--- config.mk ---
export PLATFORM = asap7
export DESIGN_NAME = regfile_sb
export DESIGN_NICKNAME = d
export VERILOG_FILES = /design/src/rtl/regfile_sb_pkg.sv /design/src/rtl/regfile_clear_seq.sv /design/src/rtl/regfile_sb.sv
export SDC_FILE = /design/constraint.sdc
export NUM_CORES = 2
export LEC_CHECK = 0
export BUFFER_PORTS_ARGS = -buffer_cell BUFx2_ASAP7_75t_R
export CORE_ASPECT_RATIO = 0.5
export CORE_MARGIN = 1
export CORE_UTILIZATION = 40
export CORNER = TC
export DETAILED_ROUTE_END_ITERATION = 8
export GPL_ROUTABILITY_DRIVEN = 0
export GPL_TIMING_DRIVEN = 0
export HOLD_SLACK_MARGIN = 3.0
export PLACE_DENSITY = 0.59
export SETUP_SLACK_MARGIN = 5.0
export SLEW_MARGIN = 30
export SYNTH_ARGS = -nofsm -noshare
export SYNTH_HDL_FRONTEND = slang
export SYNTH_SLANG_ARGS = --single-unit
--- constraint.sdc ---
# times in ps, capacitances in fF
create_clock -name clk -period 480 [get_ports clk]
set_input_delay 96 -clock clk [delete_from_list [all_inputs] [get_ports clk]]
set_output_delay 96 -clock clk [all_outputs]
set_load 0.5 [all_outputs]
--- src/rtl/regfile_sb_pkg.sv ---
`default_nettype none
// ----------------------------------------------------------------------------
// regfile_sb_pkg : shared defaults and clear-sequencer state encoding (rev 1.0)
// ----------------------------------------------------------------------------
package regfile_sb_pkg;

  localparam int XLEN_DEF  = 32;
  localparam int NREGS_DEF = 32;

  typedef enum logic [0:0] {
    ST_CLEAR = 1'b0,
    ST_RUN   = 1'b1
  } seq_state_t;

  function automatic int idx_width(input int nregs);
    return (nregs <= 2) ? 1 : $clog2(nregs);
  endfunction

endpackage
`default_nettype wire

--- src/rtl/regfile_clear_seq.sv ---
`default_nettype none
// ----------------------------------------------------------------------------
// regfile_clear_seq : post-reset sequencer zeroing registers 1..NREGS-1 (rev 1.0)
// ----------------------------------------------------------------------------
module regfile_clear_seq
  import regfile_sb_pkg::*;
#(
  parameter  int NREGS = NREGS_DEF,
  localparam int IW    = idx_width(NREGS)
) (
  input  logic          clk,
  input  logic          rst,
  output logic          clr_we,
  output logic [IW-1:0] clr_idx,
  output logic          ready
);

  seq_state_t    state;
  logic [IW-1:0] cnt;

  // The counter parks on the last index instead of wrapping back to 0.
  always_ff @(posedge clk or posedge rst) begin
    if (rst) begin
      state <= ST_CLEAR;
      cnt   <= IW'(1);
      ready <= 1'b0;
    end else if (state == ST_CLEAR) begin
      if (cnt == IW'(NREGS - 1)) begin
        state <= ST_RUN;
        ready <= 1'b1;
      end else begin
        cnt <= cnt + IW'(1);
      end
    end
  end

  assign clr_we  = (state == ST_CLEAR);
  assign clr_idx = cnt;

endmodule
`default_nettype wire

--- src/rtl/regfile_sb.sv ---
`default_nettype none
// ----------------------------------------------------------------------------
// regfile_sb : multi-port register file with bypass, zero x0 and scoreboard (rev 1.0)
// ----------------------------------------------------------------------------
module regfile_sb
  import regfile_sb_pkg::*;
#(
  parameter  int XLEN  = XLEN_DEF,
  parameter  int NREGS = NREGS_DEF,
  parameter  int NRD   = 2,
  parameter  int NWR   = 2,
  localparam int IW    = idx_width(NREGS)
) (
  input  logic                clk,
  input  logic                rst,
  output logic                ready_o,
  input  logic [NRD*IW-1:0]   rd_idx_i,
  output logic [NRD*XLEN-1:0] rd_data_o,
  output logic [NRD-1:0]      rd_busy_o,
  input  logic [NWR-1:0]      wr_en_i,
  input  logic [NWR*IW-1:0]   wr_idx_i,
  input  logic [NWR*XLEN-1:0] wr_data_i,
  input  logic                alloc_en_i,
  input  logic [IW-1:0]       alloc_idx_i
);

  logic          clr_we;
  logic [IW-1:0] clr_idx;
  logic          run;

  regfile_clear_seq #(.NREGS(NREGS)) u_clear_seq (
    .clk     (clk),
    .rst     (rst),
    .clr_we  (clr_we),
    .clr_idx (clr_idx),
    .ready   (run)
  );

  assign ready_o = run;

  logic [XLEN-1:0] regs [NREGS];
  logic [NREGS-1:0] busy;

  for (genvar r = 0; r < NREGS; r++) begin : g_reg
    if (r == 0) begin : g_zero
      assign regs[r] = '0;
      assign busy[r] = 1'b0;
    end else begin : g_live
      logic            we;
      logic [XLEN-1:0] wd;
      logic            alloc_hit;
      logic [XLEN-1:0] q;
      logic            b;

      // Ascending scan: the highest-numbered matching port wins.
      always_comb begin
        we = 1'b0;
        wd = '0;
        for (int p = 0; p < NWR; p++) begin
          if (wr_en_i[p] && (wr_idx_i[p*IW +: IW] == IW'(r))) begin
            we = 1'b1;
            wd = wr_data_i[p*XLEN +: XLEN];
          end
        end
      end

      assign alloc_hit = alloc_en_i && (alloc_idx_i == IW'(r));

      always_ff @(posedge clk) begin
        if (clr_we && (clr_idx == IW'(r))) begin
          q <= '0;
        end else if (run && we) begin
          q <= wd;
        end
      end

      // A same-cycle allocate overrides the release from a write.
      always_ff @(posedge clk or posedge rst) begin
        if (rst) begin
          b <= 1'b0;
        end else if (run) begin
          if (alloc_hit) begin
            b <= 1'b1;
          end else if (we) begin
            b <= 1'b0;
          end
        end
      end

      assign regs[r] = q;
      assign busy[r] = b;
    end
  end

  for (genvar k = 0; k < NRD; k++) begin : g_rd
    logic [IW-1:0]   idx;
    logic            bp_hit;
    logic [XLEN-1:0] bp_data;
    logic            al_hit;
    logic [XLEN-1:0] data;
    logic            bsy;

    assign idx = rd_idx_i[k*IW +: IW];

    always_comb begin
      bp_hit  = 1'b0;
      bp_data = '0;
      for (int p = 0; p < NWR; p++) begin
        if (wr_en_i[p] && (wr_idx_i[p*IW +: IW] == idx)) begin
          bp_hit  = 1'b1;
          bp_data = wr_data_i[p*XLEN +: XLEN];
        end
      end
    end

    assign al_hit = alloc_en_i && (alloc_idx_i == idx);

    always_comb begin
      data = '0;
      bsy  = 1'b0;
      if (run && (idx != '0)) begin
        data = bp_hit ? bp_data : regs[idx];
        bsy  = busy[idx] & ~(bp_hit & ~al_hit);
      end
    end

    assign rd_data_o[k*XLEN +: XLEN] = data;
    assign rd_busy_o[k]              = bsy;
  end

endmodule
`default_nettype wire

== Word level (Yosys, flattened, before mapping) ==
Index checks and enable logic that the tools add are counted.
Widths: inputs -> output; s select.
Operators by class
  add/subtract/negate cells: 1
  $lt $le $gt $ge: 4
  equal/unequal tests: 130
  muxes and demuxes: 212
  bitwise logic cells: 12
  reduce and logical (&&, ||, !) cells: 229
Operators by type and width (count)
  $mux 32: 74
  $bmux 32 s5: 2
  $eq 5x5->1 const B: 64
  $logic_and 1x1->1: 163
  $eq 5x4->1 const B: 32
  $mux 1: 134
  $eq 5x3->1 const B: 16
  $reduce_and 2->1: 33
  $reduce_bool 2->1: 31
  $eq 5x2->1 const B: 8
  $eq 5x5->1: 6
  $eq 5x1->1 const B: 4
  $ge 6x6->1 const B: 2
  $lt 5x6->1 const B: 2
  $not 5->6: 2
  $bmux 1 s5: 2
  $reduce_bool 5->1: 2
  $not 1->1: 6
  $add 5x1->5 const B: 1
  $and 1x1->1: 4
Storage, ports and cells
  flip-flop bits (word level): 1030
  input bits: 94
  output and inout port bits: 67
  word-level logic and storage cells: 653

== Longest topological paths before layout ==
  depth after elaboration: 8
  depth in mapped cells: 10
  depth with buffers taken out: 6

== By module ==
Synthesis repeated with hierarchy kept, for this count alone.
Unflattened totals
  cell total of the unflattened synthesis: 8440
  area total of the unflattened synthesis: 1025.280 sq um
By module, submodules not included
  regfile_sb: instances 1, cells an instance 8406, area an instance 1020.352 sq um, seq. area each 301.019 sq um
  regfile_clear_seq: instances 1, cells an instance 34, area an instance 4.928 sq um, seq. area each 2.654 sq um

== Worst setup path after synthesis ==
OpenSTA, ideal clock, no wires.
  kind: input to output
  start: input port rd_idx_i[0]
  end: output port rd_busy_o[0]
  data arrival time: 333.4 ps
  data required time: 384.0 ps
  slack: 50.6 ps
  stages on the path: 9
  buffers on the path: 5
  path through: BUFx6f > BUFx6f > BUFx3 > BUFx2 > OA211x2 > OR4x1 > OA211x2 > OA21x2 > BUFx2
Between the ends
  longest elaborated chain between the ends: 8
  elaborated cells on any way between the ends: 17
  those cells by class: eq/ne (3); mux (5); bitwise (4); reduce/logical (5)
Ends and longest elaborated chain
  start: declaration: RTL line regfile_sb.sv:17  | input logic [NRD*IW-1:0] rd_idx_i,
  $eq 5x5->1: RTL line regfile_sb.sv:109  | if (wr_en_i[p] && (wr_idx_i[p*IW +: IW] == idx)) begin
  $logic_and 1x1->1: RTL line regfile_sb.sv:109
  $mux 1 (2 in a row): RTL line regfile_sb.sv:109
  $and 1x1->1: RTL line regfile_sb.sv:123  | bsy = busy[idx] & ~(bp_hit & ~al_hit);
  $not 1->1: RTL line regfile_sb.sv:123
  $and 1x1->1: RTL line regfile_sb.sv:123
  $mux 1 *: RTL line regfile_sb.sv:121  | if (run && (idx != '0)) begin
  end: declaration: RTL line regfile_sb.sv:19  | output logic [NRD-1:0] rd_busy_o,
Every way passes the cells marked *; elsewhere a longest branch is shown, timed or not. The select of a mux whose other input is x is not followed.

== Worst setup path in the final report ==
  start: input port rd_idx_i[6]
  end: output port rd_data_o[45]
Between the ends
  longest elaborated chain between the ends: 6
  elaborated cells on any way between the ends: 16
  those cells by class: eq/ne (2); mux (9); bitwise (1); reduce/logical (4)
Ends and longest elaborated chain
  $not 5->6 (not written as such) or $eq 5x5->1 (tied branches): RTL line regfile_sb.sv:122, regfile_sb.sv:109
  $bmux 32 s5 or $logic_and 1x1->1 (tied branches): RTL line regfile_sb.sv:122, regfile_sb.sv:109
  $mux 32 (not written as such), or another cell as far along (2 in a row): RTL line regfile_sb.sv:122  | data = bp_hit ? bp_data : regs[idx];
  $mux 32: RTL line regfile_sb.sv:122
  $mux 32 *: RTL line regfile_sb.sv:121
  end: declaration: RTL line regfile_sb.sv:18  | output logic [NRD*XLEN-1:0] rd_data_o,
Marks and branches as above.

==> metrics.txt <==
outcome=finished, violations left; failing checks=negative setup slack; Remaining DRCs=0; register area share after synthesis=29.8%; layout cell share with drive strength beyond 1=43.6%; required time worst endpoint=384 ps; top-area cell type share of the netlist area=28.4%; pin count of the biggest net entering global routing=26; drt pass-1 iters=9; setup_tns=-1075 ps; Final Non-Filler Cells=9107; Setup WS post-layout=-31.1 ps; FF+latch count, synth=1030; Final Max Tran Viols=0; vias in the first global route=79600; worst skew pair latency=109 ps; H-tree depth=2; diodes inserted=0; DRT antenna net count=0; TritonCTS Sinks=1030; Cell variety after synth=39; P_sw=2840 uW; clock skew=16.6 ps; clk slew on worst S/H paths=21 ps; Pleak=1.01 uW; Critical Path Sink Type=primary output; via count=105000; Initial Utilization=40.4%; Slew @ Worst Pin=136 ps; final wirelength=51.7 mm; Async S/R FF share, synth=3.69%; Ys Warns=1; Layout area overhead=10.1%; Fmax=1960 MHz; Die W=73.4 um; GRT Total Usage=20.9%; die area=2770 sq um; port buffer count=146; launching element of the worst setup path=rd_idx_i[6]; hold crit path type=input port to asynchronous set/reset pin; placed cell count=8869; top cells by area, synth=DFFHQNx1 28%, OA211x2 21%, AO221x1 14%; CTS tree=done; RR Endpoint=g_reg[16].g_live.q[11]; Pint=6190 uW; I/O pins=161; Reg2Reg Depth=6; cell count after synthesis=8290; height of the die=37.7 um; mapped cell area=1020 sq um; relative slew slack=57.4%; fin crit period=511 ps; Final Cycle Share=106%; CP arrival=415 ps; clock buffer depth=3; Synth area leader=DFFHQNx1; count leader, synth=OA211x2; Core Box Area=2520 sq um; routed len/inst=5.68 um; Sw Ratio=31.4%; Final Setup Violations=65; std cell rows=131; Pwr Density=8050 nW/um^2; syn avg cell area=0.123 sq um; delay of the slowest critical-path stage=46 ps; RSZ-0062 raised after global routing=yes; largest fanout on the critical path=6; drt first-iter violations=4394; Commonest cells post-synth=1851 x OA211x2, 1025 x INVx1, 993 x AO221x1; ys flop type=DFFHQNx1; worst r2r src=u_clear_seq.ready; sequential power share=42.6%; Reg2Reg Setup Slack=70 ps; Final Hold Vio Count=0; Detailed Place HPWL=38.3 mm; Buf+Inv Stages, Crit Path=5; WP depth=10; vias per cell=11.5; Comb power frac=30.0%; crit path kind=input port to primary output; Clock Tree Root=BUFx16f; nets@finish=8762; clock group share of total power=27.4%; CTS buffer count=55; first-pass GRT wire length=65.3 mm; Max stage delay cell, worst path=AO32x1; max-cap viol count=0; CP cell instances=BUFx12f > BUFx12f > NOR2x2 > BUFx12f > BUFx12f > OA211x2 > OR4x1 > OA22x2 > AO32x1 > BUFx3; Crit path max-delay family=buffers and inverters; GR Overflow Total=0; CP startpoint kind=input port; fillers=12900; most frequent CP cell=BUFx12f; CP Capture Point=rd_data_o[45]; Peak supply drop=4.17 mV
==> state kept, by name, summed over array words and instances, names as in the netlist <==
signal / cells
g.g_live.b: 31
u_clear_seq.clr_idx: 5
g.g_live.q: 992
u_clear_seq.state: 1
u_clear_seq.ready: 1
==> worst reg2reg max path: stages (launching register included) <==
cell and delay (ps):
DFFASRHQNx1 61, BUFx6f 28, BUFx2 40, BUFx2 62
AOI21x1 89, BUFx2 65, OA211x2 45
==> layer usage <==
layer,GRT usage (%),vias to the layer above,wire length [um]
M1,-,31800,-
M2,45.4,56500,15700
M3,38.3,14100,21800
M4,14.5,2015,11600
M5,4.93,201,2310
M6,0.294,2,235
M7,0,-,8
==> final cells by class <==
cell class / count / area [sq um] / area share [%]
Buffer: 1093 / 109 / 9.71
Clock buffer: 84 / 30.5 / 2.72
Clock inverter: 17 / 1.95 / 0.174
Inverter: 1039 / 46.2 / 4.12
Multi-Input combinational cell: 5122 / 586 / 52.3
Sequential cell: 1030 / 304 / 27.1
Tap cell: 395 / 11.5 / 1.03
Tie cell: 38 / 1.66 / 0.148
Timing Repair Buffer: 288 / 30.6 / 2.73
Timing Repair inverter: 1 / 0.0875 / 0.00780
==> layout by cell type (no fill, tap or decap), types with 14 or more instances in the layout <==
cell type and n:
AO21x1 203, BUFx3 268, TIEHIx1 38, DFFHQNx1 989
OAI21x1 67, OA211x2 1851, OA21x2 78, BUFx24 60
AND2x2 191, AO32x1 148, XNOR2x2 25, OA22x2 65
AO221x1 993, NAND2x1 941, NAND2x2 14, INVx1 1018
NOR2x2 15, BUFx4f 84, NOR2x1 33, AND4x1 15
BUFx12f 105, AND2x4 22, OAI22x1 31, OR3x1 144
BUFx6f 155, AOI21x1 33, DFFASRHQNx1 38, AOI22x1 65
BUFx2 775, OR4x1 143
==> power by group through the flow <==
| stage | clock network [uW] | logic [uW] | registers, uW |
|---|---|---|---|
| after floorplan | 0 | 1930 | 3840 |
| after global placement | 0 | 2440 | 3910 |
| after detailed placement | 0 | 2460 | 3910 |
| after CTS | 2430 | 2590 | 3830 |
| after global routing | 2500 | 2740 | 3860 |
| final | 2470 | 2710 | 3840 |
==> repair_timing <==
item                                    in CTS  in global routing
hold endpoints to repair                    13                  0
gates resized for setup                    879                104
pin swaps                                  203                118
setup buffers                               78                 27
cloned                                      34                  8
endpoints found under the setup margin      66                 65
hold buffers                                 1                  0
==> kinds of logic after synthesis <==
logic type                Yosys count  share of synthesized area, %
AOI/OAI and AO/OA                3547                          43.2
buffers and inverters            2139                          12.8
and+or+nand+nor                  1547                          13.8
DFF                              1030                          29.8
xor gates and xnor gates           26                         0.411
other                               1                       0.00429
==> worst min-delay path by stage <==
stage / from / slack, ps / endpoint / depth (start not counted)
2_1_floorplan: g_reg[24].g_live.b / 56 / g_reg[24].g_live.b / 1
3_3_place_gp: g_reg[16].g_live.b / 57 / g_reg[16].g_live.b / 1
3_5_place_dp: g_reg[30].g_live.b / 58 / g_reg[30].g_live.b / 1
4_1_cts: rst / 15 / u_clear_seq.clr_idx[2] / 3
5_1_grt: rst / 25 / u_clear_seq.clr_idx[2] / 3
6_report: rst / 28 / u_clear_seq.clr_idx[3] / 3
==> metrics by stage <==
stage,cell area (sq um),util (%),hold WS (ps),power (uW),worst slack [ps]
final,1120,44.5,28.2,9030,-31.1
after global routing,1120,44.5,24.9,9110,-23.8
after CTS,1120,44.2,15.5,8860,-19.7
after detailed placement,1040,41.3,58.2,6370,-132
after global placement,1040,41.3,57.4,6360,-133
after floorplan,1020,-,55.8,5770,50.6
No activity file was read; power rests on OpenSTA's default activity.
